--- config.mk ---
export PLATFORM = ihp-sg13g2
export DESIGN_NAME = rs_latch_driver
export DESIGN_NICKNAME = d
export VERILOG_FILES = /design/src/rtl/rs_latch_driver_pkg.sv /design/src/rtl/rs_latch_driver_sync_debounce.sv /design/src/rtl/rs_latch_driver.sv
export SDC_FILE = /design/constraint.sdc
export NUM_CORES = 1
export LEC_CHECK = 0
export ABC_AREA = 1
export BUFFER_PORTS_ARGS = -buffer_cell sg13g2_buf_4
export CAP_MARGIN = 15
export CORE_MARGIN = 20
export CORE_UTILIZATION = 60
export CTS_BUF_LIST = sg13g2_buf_16
export DETAILED_ROUTE_END_ITERATION = 16
export HOLD_SLACK_MARGIN = 0.06
export PLACE_DENSITY = 0.85
export SLEW_MARGIN = 5
export SYNTH_ARGS = -nofsm -noshare
export SYNTH_HDL_FRONTEND = slang
export SYNTH_SLANG_ARGS = --single-unit
--- constraint.sdc ---
create_clock -name clk -period 2.67 [get_ports clk]
set_input_delay 0.4005 -clock clk [delete_from_list [all_inputs] [get_ports clk]]
set_output_delay 0.4005 -clock clk [all_outputs]
set_load 0.01 [all_outputs]
--- src/rtl/rs_latch_driver_pkg.sv ---
// Shared types and default timing constants for the RS latch driver.
// Op encoding matches the value the latch's Q takes after the pulse.
package rs_latch_driver_pkg;

  typedef enum logic [2:0] {
    ST_IDLE,
    ST_SETUP,
    ST_PULSE,
    ST_HOLD,
    ST_GAP
  } state_e;

  typedef enum logic {
    OP_CLR = 1'b0,
    OP_SET = 1'b1
  } op_e;

  localparam int DEF_DEB_CYCLES = 16;
  localparam int DEF_PULSE_LEN  = 4;
  localparam int DEF_GAP_LEN    = 2;
  localparam int DEF_CNT_W      = 8;

  function automatic int max_int(input int a, input int b);
    return (a > b) ? a : b;
  endfunction

endpackage

--- src/rtl/rs_latch_driver_sync_debounce.sv ---
// Two-flop synchroniser, stable-sample debouncer and rising-edge pulse
// for one raw switch input.
module sync_debounce
  import rs_latch_driver_pkg::*;
#(
  parameter int DEB_CYCLES = DEF_DEB_CYCLES
) (
  input  logic clk,
  input  logic rst_n,
  input  logic raw_in,
  output logic level_out,
  output logic rise_out
);

  localparam int CW = $clog2(DEB_CYCLES);

  logic          sync1_q, sync2_q;
  logic          level_q, level_d;
  logic          rise_q, rise_d;
  logic [CW-1:0] cnt_q, cnt_d;

  // Counter only runs while the synced sample disagrees with the level.
  always_comb begin
    level_d = level_q;
    rise_d  = 1'b0;
    cnt_d   = '0;
    if (sync2_q != level_q) begin
      if (cnt_q == CW'(DEB_CYCLES - 1)) begin
        level_d = sync2_q;
        rise_d  = sync2_q;
      end else begin
        cnt_d = cnt_q + 1'b1;
      end
    end
  end

  always_ff @(posedge clk or negedge rst_n) begin
    if (!rst_n) begin
      sync1_q <= 1'b0;
      sync2_q <= 1'b0;
      level_q <= 1'b0;
      rise_q  <= 1'b0;
      cnt_q   <= '0;
    end else begin
      sync1_q <= raw_in;
      sync2_q <= sync1_q;
      level_q <= level_d;
      rise_q  <= rise_d;
      cnt_q   <= cnt_d;
    end
  end

  assign level_out = level_q;
  assign rise_out  = rise_q;

endmodule

--- src/rtl/rs_latch_driver.sv ---
// Gated RS latch driver: debounced set/clear requests become a single
// clean S or R pulse framed by the gate, with a model of the latch Q.
module rs_latch_driver
  import rs_latch_driver_pkg::*;
#(
  parameter int DEB_CYCLES = DEF_DEB_CYCLES,
  parameter int PULSE_LEN  = DEF_PULSE_LEN,
  parameter int GAP_LEN    = DEF_GAP_LEN,
  parameter int CNT_W      = DEF_CNT_W
) (
  input  logic             clk,
  input  logic             rst_n,
  input  logic             set_req,
  input  logic             clr_req,
  output logic             s_out,
  output logic             r_out,
  output logic             gate_out,
  output logic             q_model,
  output logic             busy,
  output logic [CNT_W-1:0] conflict_cnt
);

  localparam int TW = $clog2(max_int(PULSE_LEN, GAP_LEN) + 1);

  logic [1:0] raw_w, level_w, rise_w;
  logic       set_rise, clr_rise;

  assign raw_w = {clr_req, set_req};

  for (genvar gi = 0; gi < 2; gi++) begin : g_deb
    sync_debounce #(.DEB_CYCLES(DEB_CYCLES)) u_deb (
      .clk       (clk),
      .rst_n     (rst_n),
      .raw_in    (raw_w[gi]),
      .level_out (level_w[gi]),
      .rise_out  (rise_w[gi])
    );
  end

  assign set_rise = rise_w[0] & level_w[0];
  assign clr_rise = rise_w[1] & level_w[1];

  state_e           state_q, state_d;
  op_e              op_q, op_d;
  logic [TW-1:0]    timer_q, timer_d;
  logic             s_q, s_d, r_q, r_d, gate_q, gate_d;
  logic             q_model_q, q_model_d, busy_q, busy_d;
  logic [CNT_W-1:0] conflict_q, conflict_d;

  always_comb begin
    state_d    = state_q;
    op_d       = op_q;
    timer_d    = timer_q;
    q_model_d  = q_model_q;
    conflict_d = conflict_q;
    case (state_q)
      ST_IDLE: begin
        if (set_rise && clr_rise) begin
          if (conflict_q != '1) conflict_d = conflict_q + 1'b1;
        end else if (set_rise) begin
          op_d    = OP_SET;
          state_d = ST_SETUP;
        end else if (clr_rise) begin
          op_d    = OP_CLR;
          state_d = ST_SETUP;
        end
      end
      ST_SETUP: begin
        state_d = ST_PULSE;
        timer_d = TW'(PULSE_LEN - 1);
      end
      ST_PULSE: begin
        if (timer_q == '0) begin
          state_d   = ST_HOLD;
          q_model_d = (op_q == OP_SET);
        end else begin
          timer_d = timer_q - 1'b1;
        end
      end
      ST_HOLD: begin
        state_d = ST_GAP;
        timer_d = TW'(GAP_LEN - 1);
      end
      ST_GAP: begin
        if (timer_q == '0) state_d = ST_IDLE;
        else               timer_d = timer_q - 1'b1;
      end
      default: state_d = ST_IDLE;
    endcase

    // Drives are decoded from the next state so they come straight off flops.
    gate_d = (state_d == ST_SETUP) || (state_d == ST_PULSE) || (state_d == ST_HOLD);
    s_d    = (state_d == ST_PULSE) && (op_d == OP_SET);
    r_d    = (state_d == ST_PULSE) && (op_d == OP_CLR);
    busy_d = (state_d != ST_IDLE);
  end

  always_ff @(posedge clk or negedge rst_n) begin
    if (!rst_n) begin
      state_q    <= ST_IDLE;
      op_q       <= OP_CLR;
      timer_q    <= '0;
      s_q        <= 1'b0;
      r_q        <= 1'b0;
      gate_q     <= 1'b0;
      q_model_q  <= 1'b0;
      busy_q     <= 1'b0;
      conflict_q <= '0;
    end else begin
      state_q    <= state_d;
      op_q       <= op_d;
      timer_q    <= timer_d;
      s_q        <= s_d;
      r_q        <= r_d;
      gate_q     <= gate_d;
      q_model_q  <= q_model_d;
      busy_q     <= busy_d;
      conflict_q <= conflict_d;
    end
  end

  assign s_out        = s_q;
  assign r_out        = r_q;
  assign gate_out     = gate_q;
  assign q_model      = q_model_q;
  assign busy         = busy_q;
  assign conflict_cnt = conflict_q;

endmodule

After elaboration in Yosys (flattened, before gate mapping) --
Cells that the tools add are included.
Storage, ports and cells: input bits 4, output and inout port bits 13, logic and storage cells 74, flip-flop bits (word level) 36
Operators by class: equal/unequal tests 13, bitwise gates (word level) 3, mux-type cells 20, reduce and logical (&&, ||, !) cells 15, add/sub/neg operators 4
Operators with widths (number):
- $mux W3 | 6
- $mux W4 | 4
- $pmux W3 S5 | 1
- $eq A3 B2 Y1 const B | 4
- $pmux W3 S3 | 1
- $add A4 B1 Y4 const B | 2
- $add A8 B1 Y8 const B | 1
- $eq A4 B4 Y1 const B | 2
- $mux W1 | 8
- $ne A8 B8 Y1 const B | 1
- $reduce_and A2 Y1 | 4
- $eq A3 B1 Y1 const B | 2
- $logic_not A3 Y1 | 2
- $reduce_bool A3 Y1 | 2
- $eq A3 B3 Y1 const B | 1
- $logic_and A1 B1 Y1 | 3
- $reduce_and A3 Y1 | 1
- $sub A3 B1 Y3 const B | 1
- $and A1 B1 Y1 | 2
- $logic_or A1 B1 Y1 | 2
- $ne A1 B1 Y1 | 2
- $ne A2 B2 Y1 const B | 1
- $reduce_or A2 Y1 | 1
- $not A1 Y1 | 1

Logic depth before layout (Yosys ltp) --
Gate-level depths: netlist of run 1.
depth after elaboration 8, gate-level depth with buffers 7, mapped depth without buffers 7

Hierarchy --
A second synthesis of run 1 with hierarchy kept.
Unflattened totals: cell total of the unflattened synthesis 174, area, all modules 2932.1 µm²
Modules (own cells, without submodules):
- rs_latch_driver | area each 1818.0 µm², cells each 118, seq. area each 979.8 µm², times used 1
- sync_debounce | area each 557.0 µm², cells each 28, seq. area each 391.9 µm², times used 2

Worst setup path after synthesis of run 1 --
Ideal clock, no wire load.
kind register to register, from register conflict_q[0], in the netlist conflict_cnt[0], to register conflict_q[0], in the netlist conflict_cnt[0], data arrival time 0.937 ns, setup time 0.120 ns, path buffers 0, cell stages (with the launch flop) 6, required time 2.550 ns, slack 1.612 ns, period minus slack after synthesis 1.058 ns, cell sequence dfrbpq_1 nand3_1 nor3_2 nand4_1 nand3_1 nand2_1
On the way: word-level cells in the longest chain between the ends 2, elaborated cells between the ends (all ways) 3, classes of those cells add/sub (1); eq/ne (1); reduce/logical (1)
RTL lines:
- start: declaration | line rs_latch_driver.sv:48 | logic [CNT_W-1:0] conflict_q, conflict_d;
- start signal: assignment | line rs_latch_driver.sv:118 | conflict_q <= conflict_d;
- branches (longest 2 deep; another with $add A8 B1 Y8)
Parallel ways; which one is timed is not known. A chain may end at the register's enable or synchronous reset.

Final worst setup path of run 1 --
from register conflict_q[0], in the netlist conflict_cnt[0], to register conflict_q[5], in the netlist conflict_cnt[5]
The elaborated chain is that of the path after synthesis.

==> results of run 1 <==
worst paths after layout:
kind	from	endpoint	slack, ns	cells after the start
worst max-delay path	conflict_cnt[0]	conflict_cnt[5]	1.39	5
worst min-delay path	g_deb[1].u_deb.sync1_q	g_deb[1].u_deb.sync2_q	0.19	0
worst max register to register	conflict_cnt[0]	conflict_cnt[5]	1.39	5
worst min register to register	g_deb[1].u_deb.sync1_q	g_deb[1].u_deb.sync2_q	0.19	0
max in group asynchronous	rst_n	g_deb[1].u_deb.cnt_q[0]	1.69	3
min in group asynchronous	rst_n	conflict_cnt[6]	0.46	1
cell usage after synthesis, drive strengths merged:
cell,instances
nor4,1
nand3b,1
dfrbpq,36
nor3,10
o21ai,7
inv,18
nor2,20
a21oi,5
a21o,1
xnor2,4
nand2,25
nand3,16
nor2b,6
nand4,3
nand2b,2
xor2,1
a221oi,1
cell families after synthesis:
kind of cell,count (synthesis),share of synthesized area
AND/OR/NAND/NOR,84,0.254
XOR/XNOR,5,0.0261
buffers and inverters,18,0.0353
AO/OA/AOI/OAI,14,0.0490
flip-flops,36,0.635
through the flow:
stage	hold slack [ns]	power, mW	instances
5_1_grt	0.203	1.59	191
2_1_floorplan	0.184	0.837	157
3_3_place_gp	0.187	0.879	178
6_report	0.195	1.55	191
4_1_cts	0.199	1.56	191
3_5_place_dp	0.192	0.885	178
sequential cells by signal (all words and copies together) (netlist names):
register / flops
conflict_cnt: 8
g_deb.u_deb.cnt_q: 8
state_q: 3
timer_q: 3
g_deb.u_deb.level_out: 2
g_deb.u_deb.rise_out: 2
g_deb.u_deb.sync1_q: 2
g_deb.u_deb.sync2_q: 2
busy: 1
gate_out: 1
op_q: 1
q_model: 1
r_out: 1
s_out: 1
layout make-up:
type | count | area, sq um | area share
clock buffer | 9 | 408 | 0.117
clock inverter | 4 | 21.8 | 0.00627
inverter | 18 | 98.0 | 0.0282
multi-input combinational | 103 | 914 | 0.263
sequential | 36 | 1760 | 0.508
timing repair buffer | 21 | 269 | 0.0773
critical path, delay by kind of cell, from the launching register on:
family,cells,cell delay (ns)
DFF,1,0.24
and+or+nand+nor,5,0.92
per-layer routing:
| layer | vias to the layer above | GRT usage | wire length (microns) |
|---|---|---|---|
| Metal1 | 611 | - | - |
| Metal5 | - | 0 | 0 |
| Metal2 | 524 | 0.147 | 2450 |
| Metal3 | 32 | 0.0825 | 1720 |
| Metal4 | 0 | 0.00325 | 168 |
placed cells by master, fill, tap and decap left out, drive strengths merged:
cell type / instances
dfrbpq: 36
buf: 30
nand2: 25
inv: 22
nor2: 20
nand3: 16
nor3: 10
o21ai: 7
nor2b: 6
a21oi: 5
xnor2: 4
nand4: 3
nand2b: 2
a21o: 1
nand3b: 1
a221oi: 1
nor4: 1
xor2: 1
power groups by stage:
stage / registers (mW) / clock network [mW] / logic [mW]
2_1_floorplan: 0.802 / 0 / 0.0352
5_1_grt: 0.798 / 0.697 / 0.0944
3_5_place_dp: 0.801 / 0 / 0.0842
3_3_place_gp: 0.798 / 0 / 0.0803
4_1_cts: 0.796 / 0.679 / 0.0860
6_report: 0.796 / 0.670 / 0.0840
==> impl_metrics.env, run 1 <==
export IMPL_grt_overflow_total=0
export IMPL_maxSlewHeadroom=0.874
export IMPL_worst_ep_required_time_ns=2.71
export IMPL_globalplace_congestion=0.495
export IMPL_hp_class="reg2reg"
export IMPL_swShare=0.152
export IMPL_worst_slack_ns=1.39
export IMPL_worstMarginPinSlew_ns=0.317
export IMPL_first_global_vias=1152
export IMPL_power_switching_uw=235
export IMPL_final_area_sq_um=3470
export IMPL_nets=193
export IMPL_cts_sinks=36
export IMPL_intPower_mw=1.31
export IMPL_grt_pass1_wl_microns=7170
export IMPL_ctsHoldBuffers=0
export IMPL_ys_ff_latch=36
export IMPL_die_x_microns=108
export IMPL_io_pins=17
export IMPL_rsz0062_at_grt="no"
export IMPL_clockRootBuffer="buf_16"
export IMPL_numCtsBuffers=9
export IMPL_synth_area_sq_um=2780
export IMPL_remaining_drc_errors=0
export IMPL_worst_path_max_fanout=6
export IMPL_cts_tree="built"
export IMPL_cp_cell_sequence="nand3_1 -> nor3_2 -> nand4_1 -> nand3_1 -> nand2_1"
export IMPL_maxCapViolations=0
export IMPL_final_max_slew_violation_count=0
export IMPL_die_area_sq_um=11700
export IMPL_tap_cells=0
export IMPL_clock_latency_ns=0.16
export IMPL_vias=1167
export IMPL_clk_pin_slew_worst_paths_ns=0.02
export IMPL_hold_viol=0
export IMPL_path_common_cell="nand3_1"
export IMPL_start_kind="register"
export IMPL_grtUsageTotal=0.0559
export IMPL_wl_microns=4330
export IMPL_p_seq_frac=0.514
export IMPL_synthToLayoutAreaGrowth_pct=25.2
export IMPL_pre_cts_ws_ns=1.45
export IMPL_arrival_ns=1.31
export IMPL_utilization=0.799
export IMPL_antenna_found_initial=0
export IMPL_status="complete, no violations"
export IMPL_power_share_clock=0.432
export IMPL_htree_levels=3
export IMPL_cts_setup_buffers=0
export IMPL_worst_clock_skew_ns=0.00204
export IMPL_setup_viol=0
export IMPL_tns_ns=0
export IMPL_first_pass_iters=4
export IMPL_yosysSeqAreaShare=0.635
export IMPL_synth_top_area_frac=0.635
export IMPL_grt_max_degree=9
export IMPL_fin_crit_ns=1.28
export IMPL_power_density_nw_per_um2=446
export IMPL_fmax_ghz=0.783
export IMPL_core_area_sq_um=4350
export IMPL_wire_per_inst_microns=22.7
export IMPL_cts_resized=0
export IMPL_port_buffer_count=16
export IMPL_drt_iter0_drc=86
export IMPL_synth_distinct_cells=20
export IMPL_initial_core_util=0.638
export IMPL_path_class="reg2reg"
export IMPL_yosysWarningCount=1
export IMPL_drive_gt1_frac=0.147
export IMPL_rows=17
export IMPL_p_leak_nw=87.6
export IMPL_critPathSlowestCell="nand4_1"
export IMPL_yosys_area_top_type="dfrbpq_1"
export IMPL_dp_hpwl_microns=3100
export IMPL_critPathCaptureType="register"
export IMPL_post_dp_cell_area_sq_um=3040
export IMPL_power_frac_comb=0.054
export IMPL_vias_per_cell=6.11
export IMPL_num_antenna_cells=0
export IMPL_ant_nets=0
export IMPL_max_stage_delay_ns=0.32
export IMPL_avgSynthCellArea_sq_um=17.7
export IMPL_nFillCells=146
export IMPL_synth_area_leaders="dfrbpq_1, nand2_1, nand3_1, nor2_1, inv_1"
export IMPL_post_route_period_util=0.478
export IMPL_syn_num_nets=161
export IMPL_dieHeight_microns=108
export IMPL_synth_cells=157
export IMPL_clk_path_buf_depth=2
export IMPL_irDropWorstVdd_mv=1.91
export IMPL_drv_fanout=0
Power figures use the tool's default switching activity.
==> run 2: changes to the inputs <==
--- a/config.mk
+++ b/config.mk
@@ -9,11 +9,11 @@
 export BUFFER_PORTS_ARGS = -buffer_cell sg13g2_buf_4
 export CAP_MARGIN = 15
 export CORE_MARGIN = 20
-export CORE_UTILIZATION = 60
+export CORE_UTILIZATION = 56
 export CTS_BUF_LIST = sg13g2_buf_16
 export DETAILED_ROUTE_END_ITERATION = 16
 export HOLD_SLACK_MARGIN = 0.06
-export PLACE_DENSITY = 0.85
+export PLACE_DENSITY = 0.8
 export SLEW_MARGIN = 5
 export SYNTH_ARGS = -nofsm -noshare
 export SYNTH_HDL_FRONTEND = slang
==> constraint.sdc (replaced) <==
create_clock -name clk -period 1.3 [get_ports clk]
set_input_delay 0.195 -clock clk [delete_from_list [all_inputs] [get_ports clk]]
set_output_delay 0.195 -clock clk [all_outputs]
set_load 0.01 [all_outputs]
==> impl_metrics.env, run 2 (synthesized netlist as in run 1, its figures left out) <==
export IMPL_critPathCaptureType="register"
export IMPL_fmax_ghz=0.818
export IMPL_setup_viol=0
export IMPL_start_kind="register"
export IMPL_tap_cells=0
export IMPL_final_area_sq_um=3500
export IMPL_cp_cell_sequence="nand3_1 -> nor3_2 -> nand3_1 -> nand2_1 -> nand3_1 -> nand2_1"
export IMPL_clk_pin_slew_worst_paths_ns=0.02
export IMPL_arrival_ns=1.26
export IMPL_grtUsageTotal=0.0517
export IMPL_worstMarginPinSlew_ns=0.230
export IMPL_drt_iter0_drc=44
export IMPL_antenna_found_initial=0
export IMPL_fin_crit_ns=1.22
export IMPL_die_x_microns=110
export IMPL_io_pins=17
export IMPL_p_seq_frac=0.514
export IMPL_clk_path_buf_depth=2
export IMPL_grt_overflow_total=0
export IMPL_initial_core_util=0.616
export IMPL_drv_fanout=0
export IMPL_layout_commonest_cell="dfrbpq_1"
export IMPL_path_common_cell="nand3_1"
export IMPL_nFillCells=187
export IMPL_utilization=0.777
export IMPL_hp_class="in2reg"
export IMPL_dieHeight_microns=110
export IMPL_crit_buf_inv=0
export IMPL_intPower_mw=2.70
export IMPL_grt_pass1_wl_microns=6810
export IMPL_synthToLayoutAreaGrowth_pct=26.0
export IMPL_post_route_period_util=0.940
export IMPL_max_stage_delay_ns=0.25
export IMPL_critPathSlowestCell="dfrbpq_1"
export IMPL_maxCapViolations=0
export IMPL_clockRootBuffer="buf_16"
export IMPL_post_dp_cell_area_sq_um=3060
export IMPL_critPathTopFamily="simple AND/OR/NAND/NOR gates"
export IMPL_mostFrequentLayoutCells="dfrbpq_1, nand2_1, inv_1, nor2_1"
export IMPL_worst_ep_required_time_ns=1.34
export IMPL_status="complete, no violations"
export IMPL_hold_viol=0
export IMPL_globalplace_congestion=0.504
export IMPL_clock_latency_ns=0.16
export IMPL_numCtsBuffers=9
export IMPL_tns_ns=0
export IMPL_rows=17
export IMPL_swShare=0.150
export IMPL_dp_hpwl_microns=3330
export IMPL_irDropWorstVdd_mv=5.96
export IMPL_vias_per_cell=6.14
export IMPL_vias=1191
export IMPL_htree_levels=3
export IMPL_nets=196
export IMPL_port_buffer_count=16
export IMPL_power_frac_comb=0.053
export IMPL_worst_clock_skew_ns=0.00180
export IMPL_path_class="reg2reg"
export IMPL_core_area_sq_um=4500
export IMPL_first_pass_iters=4
export IMPL_wire_per_inst_microns=22.2
export IMPL_final_max_slew_violation_count=0
export IMPL_power_share_clock=0.433
export IMPL_grt_max_degree=9
export IMPL_ant_nets=0
export IMPL_remaining_drc_errors=0
export IMPL_power_density_nw_per_um2=907
export IMPL_p_leak_nw=89.5
export IMPL_power_mw=3.17
export IMPL_drive_gt1_frac=0.149
export IMPL_first_global_vias=1128
export IMPL_wl_microns=4310
export IMPL_worst_path_max_fanout=6
export IMPL_cts_sinks=36
export IMPL_cts_tree="built"
export IMPL_die_area_sq_um=12200
export IMPL_power_switching_uw=475
export IMPL_maxSlewHeadroom=0.908
export IMPL_num_antenna_cells=0
-- run 2: cell types whose count changed in the layout (fill, tap and decap cells not counted), sizes merged --
cell | before | now
buf | 30 | 33
-- run 2: final timing paths --
kind,from,endpoint,slack (ns),depth (start not counted)
max in group asynchronous,rst_n,g_deb[1].u_deb.cnt_q[2],0.77,2
min,set_req,g_deb[0].u_deb.sync1_q,0.13,1
min in group asynchronous,rst_n,conflict_cnt[0],0.24,1
max reg2reg,conflict_cnt[0],conflict_cnt[1],0.08,6
max,conflict_cnt[0],conflict_cnt[1],0.08,6
min reg2reg,g_deb[1].u_deb.sync1_q,g_deb[1].u_deb.sync2_q,0.19,0
-- run 2: metal layers --
layer   routed length, microns  vias up  GRT usage
Metal1                       -      620          -
Metal2                    2440      528      0.138
Metal3                    1680       43     0.0759
Metal4                     181        0   0.000786
Metal5                       0        -          0
-- run 2: metrics by stage --
step / instances / hold WS (ns) / setup slack (ns)
finish: 194 / 0.126 / 0.0778
CTS: 193 / 0.115 / 0.133
global placement: 180 / 0.186 / 0.276
detailed placement: 180 / 0.185 / 0.136
global route: 194 / 0.111 / -0.0351
floorplan: 157 / 0.184 / 0.242
-- run 2: area by class of cell --
class	count	area (sq um)	area share
Inverter	18	98.0	0.0280
Sequential cell	36	1760	0.504
Multi-Input combinational cell	103	914	0.261
Timing Repair Buffer	24	292	0.0835
Clock inverter	4	21.8	0.00622
Clock buffer	9	408	0.117
-- run 2: repair_timing --
action                                  CTS  global route
hold buffers                              0             0
setup buffers                             0             1
hold endpoints to repair                  0             0
gates resized for setup                   0             0
endpoints found under the setup margin    0             1
-- run 2: worst reg2reg max path: cells and delay by family, from the launching register on --
family	cells	stage delay (ns)
flops	1	0.25
simple gates	6	0.85
-- run 2: power groups by stage --
| stage | clock (mW) | sequential [mW] | combinational, mW |
|---|---|---|---|
| 3_3_place_gp | 0 | 1.64 | 0.168 |
| 5_1_grt | 1.44 | 1.64 | 0.185 |
| 2_1_floorplan | 0 | 1.65 | 0.0723 |
| 4_1_cts | 1.39 | 1.63 | 0.172 |
| 6_report | 1.37 | 1.63 | 0.168 |
| 3_5_place_dp | 0 | 1.64 | 0.171 |
==> run 3: changes to the inputs <==
--- a/config.mk
+++ b/config.mk
@@ -13,6 +13,7 @@
 export CTS_BUF_LIST = sg13g2_buf_16
 export DETAILED_ROUTE_END_ITERATION = 16
 export HOLD_SLACK_MARGIN = 0.06
+export MAX_ROUTING_LAYER = Metal4
 export PLACE_DENSITY = 0.8
 export SLEW_MARGIN = 5
 export SYNTH_ARGS = -nofsm -noshare
==> impl_metrics.env, run 3 (synthesized netlist as in run 1, its figures left out) <==
export IMPL_maxSlewHeadroom=0.908
export IMPL_post_route_period_util=0.925
export IMPL_tap_cells=0
export IMPL_utilization=0.777
export IMPL_remaining_drc_errors=0
export IMPL_worst_ep_required_time_ns=1.34
export IMPL_synthToLayoutAreaGrowth_pct=26.0
export IMPL_clock_latency_ns=0.16
export IMPL_mostFrequentLayoutCells="dfrbpq_1, nand2_1, inv_1, nor2_1"
export IMPL_irDropWorstVdd_mv=5.98
export IMPL_critPathTopFamily="simple AND/OR/NAND/NOR gates"
export IMPL_worst_path_max_fanout=6
export IMPL_drive_gt1_frac=0.149
export IMPL_nets=196
export IMPL_globalplace_congestion=0.623
export IMPL_whs_ns=0.126
export IMPL_path_class="reg2reg"
export IMPL_grt_overflow_total=0
export IMPL_start_kind="register"
export IMPL_first_pass_iters=4
export IMPL_antenna_found_initial=0
export IMPL_drt_iter0_drc=50
export IMPL_wire_per_inst_microns=22.1
export IMPL_grt_pass1_wl_microns=6800
export IMPL_drv_fanout=0
export IMPL_power_density_nw_per_um2=908
export IMPL_power_mw=3.18
export IMPL_core_area_sq_um=4500
export IMPL_ctsHoldBuffers=0
export IMPL_hold_viol=0
export IMPL_initial_core_util=0.616
export IMPL_setup_viol=0
export IMPL_vias_per_cell=6.18
export IMPL_ant_nets=0
export IMPL_hp_start="set_req"
export IMPL_critPathCaptureType="register"
export IMPL_num_antenna_cells=0
export IMPL_r2r_start="conflict_cnt[0]"
export IMPL_worstMarginPinSlew_ns=0.230
export IMPL_fmax_ghz=0.832
export IMPL_clockRootBuffer="buf_16"
export IMPL_clk_path_buf_depth=2
export IMPL_layout_commonest_cell="dfrbpq_1"
export IMPL_die_area_sq_um=12200
export IMPL_tns_ns=0
export IMPL_wl_microns=4280
export IMPL_clk_pin_slew_worst_paths_ns=0.02
export IMPL_crit_buf_inv=0
export IMPL_cts_resized=0
export IMPL_first_global_vias=1135
export IMPL_max_stage_delay_ns=0.25
export IMPL_dieHeight_microns=110
export IMPL_rows=17
export IMPL_status="complete, no violations"
export IMPL_worst_clock_skew_ns=0.00174
export IMPL_grt_max_degree=9
export IMPL_path_common_cell="nand3_1"
export IMPL_fin_crit_ns=1.20
export IMPL_grtUsageTotal=0.0722
export IMPL_cts_tree="built"
export IMPL_p_leak_nw=89.5
export IMPL_die_x_microns=110
export IMPL_arrival_ns=1.24
export IMPL_numCtsBuffers=9
export IMPL_htree_levels=3
export IMPL_port_buffer_count=16
export IMPL_maxCapViolations=0
export IMPL_hp_class="in2reg"
export IMPL_final_max_slew_violation_count=0
export IMPL_cp_startpoint="conflict_cnt[0]"
export IMPL_dp_hpwl_microns=3330
export IMPL_cts_sinks=36
export IMPL_io_pins=17
export IMPL_vias=1198
export IMPL_critPathSlowestCell="dfrbpq_1"
export IMPL_cp_cell_sequence="nand3_1 -> nor3_2 -> nand3_1 -> nand2_1 -> nand3_1 -> nand2_1"
==> run 3: worst paths after layout <==
path	depth (start not counted)	slack [ns]	endpoint
max reg2reg	6	0.1	conflict_cnt[1]
min	1	0.13	g_deb[0].u_deb.sync1_q
max	6	0.1	conflict_cnt[1]
min in group asynchronous	1	0.24	conflict_cnt[0]
max in group asynchronous	2	0.77	g_deb[1].u_deb.cnt_q[2]
min reg2reg	0	0.19	g_deb[1].u_deb.sync2_q
==> run 3: area by class of cell <==
class                   instances  area (sq um)
fillers                       187          1010
clock inverters                 4          21.8
flip-flops and latches         36          1760
multi-input cells             103           914
clock buffers                   9           408
repair buffers                 24           292
inverters                      18          98.0
==> run 3: per-stage QoR <==
stage	area (sq um)	worst slack, ns	std cells
finish	3500	0.0977	194
global route	3500	-0.0351	194
detailed placement	3060	0.136	180
floorplan	2780	0.242	157
CTS	3490	0.133	193
global placement	3060	0.276	180
==> run 3: timing repair <==
| item | CTS | global route |
|---|---|---|
| endpoints found under the setup margin | 0 | 1 |
| endpoints found under the hold margin | 0 | 0 |
| setup buffers | 0 | 1 |
==> run 3: worst reg2reg max path, delay by kind of cell (launching register included) <==
family / cells / stage delay, ns
and+or+nand+nor: 6 / 0.86
DFF: 1 / 0.25
==> run 3: report_power, final <==
group,internal [mW],total [mW],switching (mW)
registers,1.61,1.63,0.0262
clock network,1.01,1.37,0.362
logic,0.0799,0.168,0.0880
==> run 3: layer usage <==
layer | wire length (microns) | track usage
Metal4 | 217 | 0.000786
Metal3 | 1680 | 0.0768
Metal5 | 0 | -
Metal2 | 2390 | 0.137
